[config.mk]
export PLATFORM = asap7
export DESIGN_NAME = fetch_unit_flat
export DESIGN_NICKNAME = d
export VERILOG_FILES = /design/src/rtl/fetch_pkg.sv /design/src/rtl/fetch_unit_if.sv /design/src/rtl/fetch_out_reg.sv /design/src/rtl/fetch_unit.sv /design/src/flat_wrapper.sv
export SDC_FILE = /design/constraint.sdc
export NUM_CORES = 1
export LEC_CHECK = 0
export BUFFER_PORTS_ARGS = -buffer_cell BUFx4_ASAP7_75t_R
export CORE_MARGIN = 3
export CORE_UTILIZATION = 58
export CORNER = TC
export CTS_BUF_LIST = BUFx4_ASAP7_75t_R BUFx8_ASAP7_75t_R
export DETAILED_ROUTE_END_ITERATION = 8
export PLACE_DENSITY = 0.95
export SYNTH_ARGS = -nofsm -noshare
export SYNTH_HDL_FRONTEND = slang
export SYNTH_HIERARCHICAL = 1
export SYNTH_MINIMUM_KEEP_SIZE = 0
export SYNTH_SLANG_ARGS = --single-unit
[constraint.sdc]
# times in ps, capacitances in fF
create_clock -name clk -period 370 [get_ports clk]
set_input_delay 74 -clock clk [delete_from_list [all_inputs] [get_ports clk]]
set_output_delay 74 -clock clk [all_outputs]
set_load 3 [all_outputs]
[src/rtl/fetch_pkg.sv]
// Shared widths, ROM geometry and FSM encoding for the instruction fetch stage.
package fetch_pkg;
  localparam int ADDR_W    = 8;
  localparam int INSTR_W   = 8;
  localparam int ROM_DEPTH = 32;

  localparam logic [ADDR_W-1:0] PC_RESET = '0;
  localparam logic [ADDR_W-1:0] PC_LAST  = ADDR_W'(ROM_DEPTH - 1);

  typedef enum logic [1:0] {
    IDLE,
    FETCH,
    HALT
  } fetch_state_t;
endpackage

[src/rtl/fetch_unit_if.sv]
// Fetch-stage bus: ROM port, decoder valid/ready port and control requests.
interface fetch_unit_if
  import fetch_pkg::*;
  ();
  logic               en;
  logic [ADDR_W-1:0]  rom_addr;
  logic [INSTR_W-1:0] rom_data;
  logic [INSTR_W-1:0] instr_out;
  logic [ADDR_W-1:0]  instr_pc;
  logic               instr_valid;
  logic               instr_ready;
  logic               jump_valid;
  logic [ADDR_W-1:0]  jump_addr;
  logic               halt_req;
  logic               halted;
  logic               addr_err;

  modport master (
    input  en, rom_data, instr_ready, jump_valid, jump_addr, halt_req,
    output rom_addr, instr_out, instr_pc, instr_valid, halted, addr_err
  );

  modport slave (
    output en, rom_data, instr_ready, jump_valid, jump_addr, halt_req,
    input  rom_addr, instr_out, instr_pc, instr_valid, halted, addr_err
  );
endinterface

[src/rtl/fetch_out_reg.sv]
// One-entry valid/ready output register holding an instruction and its fetch address.
module fetch_out_reg
  import fetch_pkg::*;
(
  input  logic               clk,
  input  logic               reset,
  input  logic               i_load,
  input  logic               i_flush,
  input  logic               i_ready,
  input  logic [INSTR_W-1:0] i_data,
  input  logic [ADDR_W-1:0]  i_pc,
  output logic [INSTR_W-1:0] o_data,
  output logic [ADDR_W-1:0]  o_pc,
  output logic               o_valid
);
  logic [INSTR_W-1:0] r_data;
  logic [ADDR_W-1:0]  r_pc;
  logic               r_valid;

  // NOTE: state updates use <= so every register samples pre-edge values, independent of block order.
  always_ff @(posedge clk) begin
    if (reset) begin
      r_data  <= '0;
      r_pc    <= PC_RESET;
      r_valid <= 1'b0;
    end else if (i_flush) begin
      r_valid <= 1'b0;
    end else if (i_load) begin
      r_data  <= i_data;
      r_pc    <= i_pc;
      r_valid <= 1'b1;
    end else if (i_ready) begin
      r_valid <= 1'b0;
    end
  end

  assign o_data  = r_data;
  assign o_pc    = r_pc;
  assign o_valid = r_valid;
endmodule

[src/rtl/fetch_unit.sv]
// Instruction fetch stage: PC, IDLE/FETCH/HALT control and the decoder-facing output register.
module fetch_unit
  import fetch_pkg::*;
(
  input  logic        clk,
  input  logic        reset,
  fetch_unit_if.master bus
);
  fetch_state_t      r_state;
  fetch_state_t      w_state_next;
  logic [ADDR_W-1:0] r_pc;
  logic              r_addr_err;
  logic              w_jump_oob;
  logic              w_load;
  logic              w_halted;
  logic              w_valid;

  assign w_jump_oob = bus.jump_addr >= ADDR_W'(ROM_DEPTH);

  always_ff @(posedge clk) begin
    if (reset) r_state <= IDLE;
    else       r_state <= w_state_next;
  end

  // NOTE: every combinational output gets a default first so no path can infer a latch.
  always_comb begin
    w_state_next = r_state;
    case (r_state)
      IDLE:    if (bus.en) w_state_next = FETCH;
      FETCH: begin
        if (bus.halt_req)        w_state_next = HALT;
        else if (bus.jump_valid) w_state_next = FETCH;
        else if (!bus.en)        w_state_next = IDLE;
      end
      HALT:    if (bus.jump_valid) w_state_next = FETCH;
      default: w_state_next = IDLE;
    endcase
  end

  // A jump, halt or disable all suppress the load; the jump itself flushes the output.
  always_comb begin
    w_load   = 1'b0;
    w_halted = 1'b0;
    case (r_state)
      FETCH:   w_load = bus.en && !bus.halt_req && !bus.jump_valid &&
                        (!w_valid || bus.instr_ready);
      HALT:    w_halted = 1'b1;
      default: ;
    endcase
  end

  always_ff @(posedge clk) begin
    if (reset) begin
      r_pc       <= PC_RESET;
      r_addr_err <= 1'b0;
    end else begin
      r_addr_err <= bus.jump_valid && w_jump_oob;
      if (bus.jump_valid)
        r_pc <= w_jump_oob ? PC_RESET : bus.jump_addr;
      else if (w_load)
        r_pc <= (r_pc == PC_LAST) ? PC_RESET : r_pc + ADDR_W'(1);
    end
  end

  fetch_out_reg u_out_reg (
    .clk     (clk),
    .reset   (reset),
    .i_load  (w_load),
    .i_flush (bus.jump_valid),
    .i_ready (bus.instr_ready),
    .i_data  (bus.rom_data),
    .i_pc    (r_pc),
    .o_data  (bus.instr_out),
    .o_pc    (bus.instr_pc),
    .o_valid (w_valid)
  );

  assign bus.rom_addr    = r_pc;
  assign bus.instr_valid = w_valid;
  assign bus.halted      = w_halted;
  assign bus.addr_err    = r_addr_err;
endmodule
[src/flat_wrapper.sv]
// flat-port wrapper written by rule: the top's interface ports become plain ports
module fetch_unit_flat import fetch_pkg::*;
  (clk, reset, bus_en, bus_rom_data, bus_instr_ready, bus_jump_valid, bus_jump_addr, bus_halt_req, bus_rom_addr, bus_instr_out, bus_instr_pc, bus_instr_valid, bus_halted, bus_addr_err);
  fetch_unit_if bus_i ();
  input  logic clk;
  input  logic reset;
  input wire logic [$bits(bus_i.en)-1:0] bus_en;
  input wire logic [$bits(bus_i.rom_data)-1:0] bus_rom_data;
  input wire logic [$bits(bus_i.instr_ready)-1:0] bus_instr_ready;
  input wire logic [$bits(bus_i.jump_valid)-1:0] bus_jump_valid;
  input wire logic [$bits(bus_i.jump_addr)-1:0] bus_jump_addr;
  input wire logic [$bits(bus_i.halt_req)-1:0] bus_halt_req;
  output wire logic [$bits(bus_i.rom_addr)-1:0] bus_rom_addr;
  output wire logic [$bits(bus_i.instr_out)-1:0] bus_instr_out;
  output wire logic [$bits(bus_i.instr_pc)-1:0] bus_instr_pc;
  output wire logic [$bits(bus_i.instr_valid)-1:0] bus_instr_valid;
  output wire logic [$bits(bus_i.halted)-1:0] bus_halted;
  output wire logic [$bits(bus_i.addr_err)-1:0] bus_addr_err;
  assign bus_i.en = bus_en;
  assign bus_i.rom_data = bus_rom_data;
  assign bus_i.instr_ready = bus_instr_ready;
  assign bus_i.jump_valid = bus_jump_valid;
  assign bus_i.jump_addr = bus_jump_addr;
  assign bus_i.halt_req = bus_halt_req;
  assign bus_rom_addr = bus_i.rom_addr;
  assign bus_instr_out = bus_i.instr_out;
  assign bus_instr_pc = bus_i.instr_pc;
  assign bus_instr_valid = bus_i.instr_valid;
  assign bus_halted = bus_i.halted;
  assign bus_addr_err = bus_i.addr_err;
  fetch_unit u_core (.clk(clk), .reset(reset), .bus(bus_i));
endmodule
==> metrics.md, run 1 <==
| Metric | Value |
|---|---|
| Diodes inserted | 0 |
| Initial DRC count | 45 |
| Main combinational cell family by area after synthesis | compound AO/OA/AOI/OAI gates |
| Worst slack at placement | 69.3 ps |
| CTS tree | built |
| Placed insts | 248 |
| Minimum clock period | approximately 270 ps |
| Seq cells post-synth | 28 |
| Setup CP Type | flop to output port |
| Multi-input logic area | roughly 11 um^2 |
| CP Max Fanout | 5 |
| Worst hold start | reset |
| Via-to-Cell Ratio | around 6.5 |
| Critical Path AT | slightly below 200 ps |
| Post-synthesis adder-cell area fraction | 0% |
| Fin crit share | 73.7% |
| Die area | roughly 150 um^2 |
| WL M3 | approximately 260 um |
| Max IR drop VDD | approximately 2.0 mV |
| Max Freq | 3.67 GHz |
| FP Rows | 21 |
| Synth cell count leaders | INVx1 (35), DFFHQNx1 (28), OR3x1 (19) |
| Clock root buffer master | BUFx4 |
| Wl on M2 | 163 um |
| Number of global-route vias before repair | 1,596 |
| WP data required | ~300 ps |
| Worst-Margin Slew | between 80 and 90 ps |
| Static Leak | 26.9 nW |
| Setup crit end kind | output port |
| Chip Height | roughly 12 um |
| Simple-gate area share of the yosys netlist | a little under 20% |
| Fraction of synthesized cell area in xor and xnor cells | 0% |
| Total design power | 158 uW |
| Hold Slack | approximately 41 ps |
| I/O Pins | between 40 and 50 |
| Core area | 34.3 um^2 |
| Yosys warns | 34 |
| Max Cap Viol | 0 |
| GRT Residual Overflow | 0 |
| Setup ws final | approximately 97 ps |
| Clk Latency, worst-skew pair | between 50 and 60 ps |
| Drc violations | 0 |
| Routability cong. | between 0.5 and 0.6 |
| Synth area leader | DFFHQNx1 |
| Hold Violations, Final | 0 |
| Top cells by area, synth | DFFHQNx1 (38%), OA211x2 (9.2%), OR3x1 (7.7%) |
| Num CTS Buffers | 3 |
| Syn-to-layout area delta | 25.5% |
| Cts hold-fix bufs | 0 |
| Antenna viol nets, final | 0 |
| Slew HR | between 70% and 80% |
| Finished Layout Cells | around 250 |
| Clk slew on worst S/H paths | 27 ps |
| FILL cells | between 150 and 200 |
| Hold endpoint | u_core/bus.rom_addr[3] |
| Worst reg2reg startpoint | u_core/r_state[1] |
| Pre-Repair DR Iteration Count | 3 |
| Most numerous cell in the Yosys netlist | INVx1 |
| Mapped Avg Cell Area | 0.130 um^2 |
| Post-CTS setup buffers | 0 |
| Clk sink count | 28 |
| Synth Flop Type | DFFHQNx1 |
| Fin nets | between 200 and 250 |
| Hold crit path type | input pin to flop |
| CTS resizes | 0 |
| Synth cell types | 29 |
| H-tree levels | 1 |
| Pwr Density | between 5000 and 6000 mW/mm^2 |
| Synthesized Nets | 187 |
| Async SR Flop Fraction | 0% |
| Synthesized instance count | ~170 |
| Chip width | ~12 um |
| Clk_skew | between 2 and 3 ps |
| Sequential-to-total area share from yosys stat | between 30% and 40% |
| Unrepaired setup endpoints after global routing | no |
| Area of the mapped netlist | about 21 um^2 |
| Final setup viols | 0 |
| Wirelength per Cell | between 2 and 2.5 um |
| Compound-cell area share of the yosys netlist | 29.2% |
| Max-slew violations | 0 |
| Worst R2R Path Depth | 4 |
| Reg2reg setup slack | roughly 110 ps |
| Yosys top cell area share | a little under two fifths |
| Layout cell share with drive strength beyond 1 | between 40% and 50% |
| Pin count of the biggest net entering global routing | 27 |
| Initial Utilization | a little over three fifths |
| Clock Path Buffers | 2 |
| Final WL | 530 um |
| Hold Path Cell Cnt | 2 |
| Area after DPL | approximately 27 um^2 |
| HPWL Detailed | between 400 and 500 um |
| RR Endpoint | u_core/u_out_reg/o_data[1] |
| Post-route cell area | approximately 27 um^2 |
| Setup TNS | 0 ps |
| Register area | 8.16 um^2 |
| Crit start category | flop |
| DR WL M4 | about 67 um |
| Final core utilization | between 70% and 80% |
| Status | finished, final reports clean |
| Port bufs | 48 |
| Vias | between 1,500 and 2,000 |
| Overall global routing resource usage | approximately 4.3% |
| Global-route wire length before repair | 806 um |
-- routing by layer --
layer	vias to the layer above	global-route usage [%]	share of wire (%)
M1	652	-	-
M2	840	7.39	31
M3	119	9.02	50
M4	32	2.58	13
M5	0	1.80	6.6
M6	0	0	0
M7	-	0	0
-- worst max path at each step --
| stage | slack [ps] | end | start |
|---|---|---|---|
| after floorplan | 92 | u_core/u_out_reg/o_pc[0] | bus_jump_valid |
| after global placement | 73 | u_core/u_out_reg/o_pc[1] | bus_halt_req |
| after detailed placement | 69 | u_core/u_out_reg/o_data[1] | bus_halt_req |
| after CTS | 96 | bus_halted | u_core/r_state[1] |
| after global routing | 89 | bus_halted | u_core/r_state[1] |
| final | 97 | bus_halted | u_core/r_state[1] |
-- flip-flops by register name, summed over array words and instances (netlist names) --
signal / flops
u_core/bus.rom_addr: 8
u_core/r_state: 2
u_core/u_out_reg/o_valid: 1
u_core/u_out_reg/o_pc: 8
u_core/u_out_reg/o_data: 8
u_core/bus.addr_err: 1
-- report_power, final --
group	internal, mW	switching, mW	total [mW]
sequential	0.0914	0.00155	0.0929
combinational	0.0130	0.0127	0.0257
clock	0.0149	0.0249	0.0399
total	0.119	0.0392	0.158
-- kinds of logic (layout without fill, tap and decap cells) --
kind of cell,after synthesis,count (layout)
AND/OR/NAND/NOR,47,47
buffers and inverters,46,90
AO/OA/AOI/OAI,44,44
flip-flops,28,28
-- layout make-up --
cell class / instances / area share [%]
multi-input cells: 91 / 39.0
well taps: 42 / 4.54
clock buffers: 3 / 1.14
repair buffers: 49 / 18.5
inverters: 38 / 6.59
flip-flops and latches: 28 / 30.3
-- worst max-delay path: stages, from the launching register on --
cell and delay [ps]:
DFFHQNx1 68, INVx1 24, AND2x2 25, BUFx4 28
-- cells in the final DEF, fill, tap and decap left out, types with 2 or more instances in the layout --
| cell type | n |
|---|---|
| OA21x2 | 6 |
| OR2x2 | 3 |
| OA211x2 | 17 |
| AND3x1 | 6 |
| INVx1 | 35 |
| AO31x2 | 5 |
| NAND2x1 | 4 |
| BUFx4 | 51 |
| AO21x1 | 5 |
| AND2x2 | 6 |
| INVx4 | 2 |
| AOI221x1 | 4 |
| OA31x2 | 3 |
| OR3x1 | 19 |
| DFFHQNx1 | 28 |
| NOR2x1 | 5 |
Note: power is estimated with default switching activity, not from simulation.
==> run 2: changes to the inputs <==
Settings changed: CORE_UTILIZATION 58 to 54, PLACE_DENSITY 0.95 to 0.91.
Clock period 370 ps to 270 ps, I/O delays scaled along.
==> run 2 against run 1 <==
Global-route usage about the same. Via count down 0.67%. Final area up 1.7%. Final cell count up 2.0%. Sequential share of layout area down 0.51 points. Register-to-register slack worse by 79 ps. Core utilization down 4.9 points. Clock power up 72%. Die area up 3.7%. Non-clock buffer count up 2. Total power up 46%. Largest power group unchanged.
==> metrics.md, run 2 (same netlist as run 1, synthesis figures left out) <==
| Metric | Value |
|---|---|
| Pin count of the biggest net entering global routing | 27 |
| Sequential Power Share | between 50% and 60% |
| Initial DRC count | 34 |
| Core area | approximately 37 um^2 |
| Area after DPL | 27.0 um^2 |
| CTS tree | built |
| Clock Path Buffers | 2 |
| Crit start category | flop |
| Num CTS Buffers | 3 |
| Multi-input logic area | 10.5 um^2 |
| Layout cell share with drive strength beyond 1 | between 40% and 50% |
| Logic pwr share | 15.7% |
| Static Leak | 27.6 nW |
| Initial Utilization | slightly below 60% |
| Register area | about 8 um^2 |
| Fin crit share | a little over nine tenths |
| Vias | between 1,500 and 2,000 |
| I/O Pins | between 40 and 50 |
| Die area | about 150 um^2 |
| Worst R2R Path Depth | 6 |
| Clk Latency, worst-skew pair | approximately 54 ps |
| Number of global-route vias before repair | between 1,500 and 2,000 |
| H-tree levels | 1 |
| WP data required | about 220 ps |
| CP Max Fanout | 5 |
| Slew HR | between 70% and 80% |
| FP Rows | 22 |
| Worst reg2reg startpoint | u_core/r_state[0] |
| Post-CTS setup buffers | 0 |
| Post-route cell area | roughly 27 um^2 |
| Antenna viol nets, final | 0 |
| Overall global routing resource usage | under 10% |
| Final WL | 548 um |
| Clock root buffer master | BUFx4 |
| NetSw | ~56 uW |
| Max IR drop VDD | between 3 and 4 mV |
| Clk slew on worst S/H paths | roughly 28 ps |
| Chip Height | ~12 um |
| Setup CP Type | flop to output port |
| HPWL Detailed | approximately 450 um |
| Cts hold-fix bufs | 0 |
| Max-slew violations | 0 |
| Clock power frac | between 20% and 30% |
| Hold Violations, Final | 0 |
| Worst hold start | reset |
| Max Cap Viol | 0 |
| CTS resizes | 0 |
| Critical Path AT | about 200 ps |
| Cell-internal power | around 180 uW |
| Crit path from | u_core/r_state[1] |
| Hold Slack | 21.2 ps |
| Fin nets | approximately 240 |
| Max Freq | just under 4 GHz |
| Global-route wire length before repair | between 800 and 900 um |
| RR Endpoint | u_core/u_out_reg/o_pc[3] |
| Most frequent cells in the layout | BUFx4 (51), INVx1 (35), DFFHQNx1 (28) |
| Minimum clock period | roughly 250 ps |
| Pre-Repair DR Iteration Count | 2 |
| Drc violations | 0 |
| Hold Path Cell Cnt | 2 |
| Setup TNS | 0 ps |
| Chip width | 12.3 um |
| Hold endpoint | u_core/bus.rom_addr[0] |
| Via-to-Cell Ratio | around 6.4 |
| Final setup viols | 0 |
| Setup crit end kind | output port |
| Routability cong. | around 0.51 |
| Worst-Margin Slew | roughly 90 ps |
| Sw Share | a little under a quarter |
| Slowest stage delay, CP | 68 ps |
| Diodes inserted | 0 |
| Syn-to-layout area delta | 27.7% |
| Status | finished, final reports clean |
| Port bufs | 48 |
| Reg2reg setup slack | about 30 ps |
| Clk_skew | about 2.8 ps |
| Pwr Density | 8460 mW/mm^2 |
| Crit-path slowest cell | DFFHQNx1 |
| Wirelength per Cell | approximately 2.1 um |
| Commonest non-fill, non-tap cell in the layout | BUFx4 |
| FILL cells | 200 |
| Worst-path cell chain | INVx1 -> AND2x2 -> BUFx4 |
| Clk sink count | 28 |
| Unrepaired setup endpoints after global routing | no |
| GRT Residual Overflow | 0 |
| Hold crit path type | input pin to flop |
==> run 2: routing by layer <==
metal,wire (um),vias to the layer above,GRT usage (%)
M7,0,-,0
M6,0,0,0
M5,46,0,2.20
M4,72,31,2.91
M3,241,101,7.92
M2,187,843,7.92
M1,-,657,-
==> run 2: worst max-delay path: cells and delay by family, from the launching register on <==
family | cells | cell delay [ps]
buffers and inverters | 2 | 51
and+or+nand+nor | 1 | 25
DFF | 1 | 68
==> run 2: stage by stage <==
stage / instances / setup slack, ps / util (%) / power, mW
3_3_place_gp: 252 / 26.6 / 72.5 / 0.168
2_1_floorplan: 165 / 4.87 / - / 0.155
3_5_place_dp: 252 / 22.8 / 72.5 / 0.169
4_1_cts: 256 / 16.9 / 73.7 / 0.233
5_1_grt: 256 / 10.5 / 73.7 / 0.238
6_report: 256 / 17.0 / 73.7 / 0.232
==> run 2: area by class of cell <==
class	count	area share, %
timing repair buffer	51	19.0
sequential	28	29.8
clock buffer	4	1.75
multi-input combinational	91	38.3
tap	44	4.68
inverter	38	6.48
==> run 2: power groups by stage <==
stage | Sequential (mW) | Clock, mW | Combinational (mW)
final | 0.127 | 0.0685 | 0.0363
after global routing | 0.127 | 0.0727 | 0.0380
after CTS | 0.127 | 0.0689 | 0.0366
after detailed placement | 0.133 | 0 | 0.0365
after global placement | 0.133 | 0 | 0.0358
after floorplan | 0.132 | 0 | 0.0229
==> run 2: worst max-delay path by stage <==
| stage | cells after the start | slack [ps] | end |
|---|---|---|---|
| 4_1_cts | 3 | 17 | bus_halted |
| 3_3_place_gp | 6 | 27 | u_core/u_out_reg/o_pc[3] |
| 5_1_grt | 3 | 11 | bus_halted |
| 6_report | 3 | 17 | bus_halted |
| 2_1_floorplan | 9 | 5 | u_core/u_out_reg/o_pc[0] |
| 3_5_place_dp | 6 | 23 | u_core/u_out_reg/o_data[4] |
==> run 3: changes to the inputs <==
==> constraint.sdc (replaced) <==
# times in ps, capacitances in fF
create_clock -name clk -period 270 [get_ports clk]
set_input_delay 40.5 -clock clk [delete_from_list [all_inputs] [get_ports clk]]
set_output_delay 40.5 -clock clk [all_outputs]
set_load 3 [all_outputs]
==> run 3 against run 2 <==
Clock power down 20%. Total power down 5.8%. Clock-buffer cell count down 1. Final cell count down 0.39%. Clock skew up 0.67 ps. First-iteration DRC count up 71%. Routed wire length down 0.55%. Core utilization down 0.63 points. Combinational power about the same. Largest cell class unchanged.
==> metrics.md, run 3 (same netlist as run 1, synthesis figures left out) <==
| Metric | Value |
|---|---|
| Status | finished, final reports clean |
| Pin count of the biggest net entering global routing | 23 |
| CTS tree | built |
| GRT Residual Overflow | 0 |
| Setup ws final | between 20 and 30 ps |
| H-tree levels | 1 |
| Layout cell share with drive strength beyond 1 | between 40% and 50% |
| Global-route wire length before repair | about 810 um |
| Post-CTS setup buffers | 0 |
| CP Max Fanout | 15 |
| CTS resizes | 0 |
| Fin nets | 235 |
| Crit-path slowest cell | DFFHQNx1 |
| Pwr Density | between 8000 and 9000 mW/mm^2 |
| Final WL | approximately 550 um |
| Worst slack at placement | just over 30 ps |
| Hold Violations, Final | 0 |
| Worst-path cell chain | INVx1 -> INVx1 -> OA21x2 -> AND2x2 -> AND2x2 -> OA211x2 |
| Cts hold-fix bufs | 0 |
| FP Rows | 22 |
| Critical Path AT | about 290 ps |
| Port bufs | between 40 and 50 |
| WP data required | roughly 310 ps |
| Clk sink count | 28 |
| Syn-to-layout area delta | 26.6% |
| Via-to-Cell Ratio | 6.48 |
| Top Family by Delay on Critical Path | simple AND/OR/NAND/NOR gates |
| Initial Utilization | 57.8% |
| Commonest non-fill, non-tap cell in the layout | BUFx4 |
| Static Leak | about 27 nW |
| FILL cells | between 150 and 200 |
| Slew HR | a little under three quarters |
| Max IR drop VDD | roughly 3.0 mV |
| Clk Latency, worst-skew pair | between 50 and 60 ps |
| Most frequent cells in the layout | BUFx4 (51), INVx1 (35), DFFHQNx1 (28) |
| Hold crit path type | input pin to flop |
| Setup TNS | 0 ps |
| Register area | between 8 and 9 um^2 |
| Clk_skew | about 3.5 ps |
| Number of global-route vias before repair | about 1,600 |
| Max Cap Viol | 0 |
| Setup CP Type | flop to flop |
| Vias | about 1,700 |
| Die area | roughly 150 um^2 |
| Multi-input logic area | between 10 and 15 um^2 |
| Slowest stage delay, CP | 63 ps |
| Fin crit share | between 90% and 100% |
| Routability cong. | around 0.5 |
| Core area | roughly 37 um^2 |
| Chip width | approximately 12 um |
| HPWL Detailed | 460 um |
| Clock Path Buffers | 2 |
| Antenna viol nets, final | 0 |
| Unrepaired setup endpoints after global routing | no |
| Setup crit end kind | flop |
| Final setup viols | 0 |
| Minimum clock period | 243 ps |
| Buf/Inv on CP | 2 |
| Pre-Repair DR Iteration Count | 3 |
| Drc violations | 0 |
| Num CTS Buffers | 3 |
| Diodes inserted | 0 |
| Overall global routing resource usage | roughly 4.2% |
| Chip Height | about 12 um |
| Wirelength per Cell | ~2.1 um |
| Max Freq | approximately 4.1 GHz |
| I/O Pins | between 40 and 50 |
| Max-slew violations | 0 |
| Clock root buffer master | BUFx4 |
| Initial DRC count | 58 |
| Worst-Margin Slew | around 90 ps |
| Crit start category | flop |
| Clk slew on worst S/H paths | between 20 and 30 ps |
[run 3: cell count changes in the layout (fill, tap and decap cells not counted), sizes merged]
cell	delta
BUF	-1
[run 3: final timing paths]
| check | slack (ps) | end | startpoint | cells past startpoint |
|---|---|---|---|---|
| hold reg to reg | 73 | u_core/bus.rom_addr[0] | u_core/bus.rom_addr[0] | 1 |
| setup reg to reg | 27 | u_core/u_out_reg/o_pc[1] | u_core/u_out_reg/o_valid | 6 |
| hold / removal | 9 | u_core/bus.rom_addr[2] | reset | 2 |
| setup / recovery | 27 | u_core/u_out_reg/o_pc[1] | u_core/u_out_reg/o_valid | 6 |
[run 3: worst reg2reg max path: stages (launching register included)]
cell,delay (ps)
DFFHQNx1,63
INVx1,17
INVx1,16
OA21x2,25
AND2x2,30
AND2x2,43
OA211x2,38
[run 3: layout make-up]
cell class,count,area share (%)
well taps,44,4.72
inverters,38,6.54
clock buffers,3,1.13
flip-flops and latches,28,30.0
multi-input cells,91,38.6
repair buffers,51,19.0
[run 3: power breakdown]
group	switching (mW)	total [mW]	internal, mW
registers	0.00213	0.127	0.125
clock network	0.0345	0.0550	0.0205
logic	0.0179	0.0363	0.0184
[run 3: per-stage QoR]
| step | util, % | instances | area, um^2 | total power [mW] | hold slack (ps) |
|---|---|---|---|---|---|
| CTS | 73.1 | 255 | 27.2 | 0.219 | 7.87 |
| detailed placement | 72.3 | 252 | 26.9 | 0.169 | 69.7 |
| finish | 73.1 | 255 | 27.2 | 0.219 | 8.73 |
| global route | 73.1 | 255 | 27.2 | 0.223 | 7.51 |
| global placement | 72.3 | 252 | 26.9 | 0.168 | 68.9 |
| floorplan | - | 165 | 21.5 | 0.155 | 53.9 |
[run 3: metal layers]
metal	track usage (%)	up-vias	routed length, um
M1	-	656	-
M2	7.81	867	187
M3	8.02	102	242
M4	2.70	27	72
M5	2.07	0	42
M6	0	0	0
M7	0	-	0
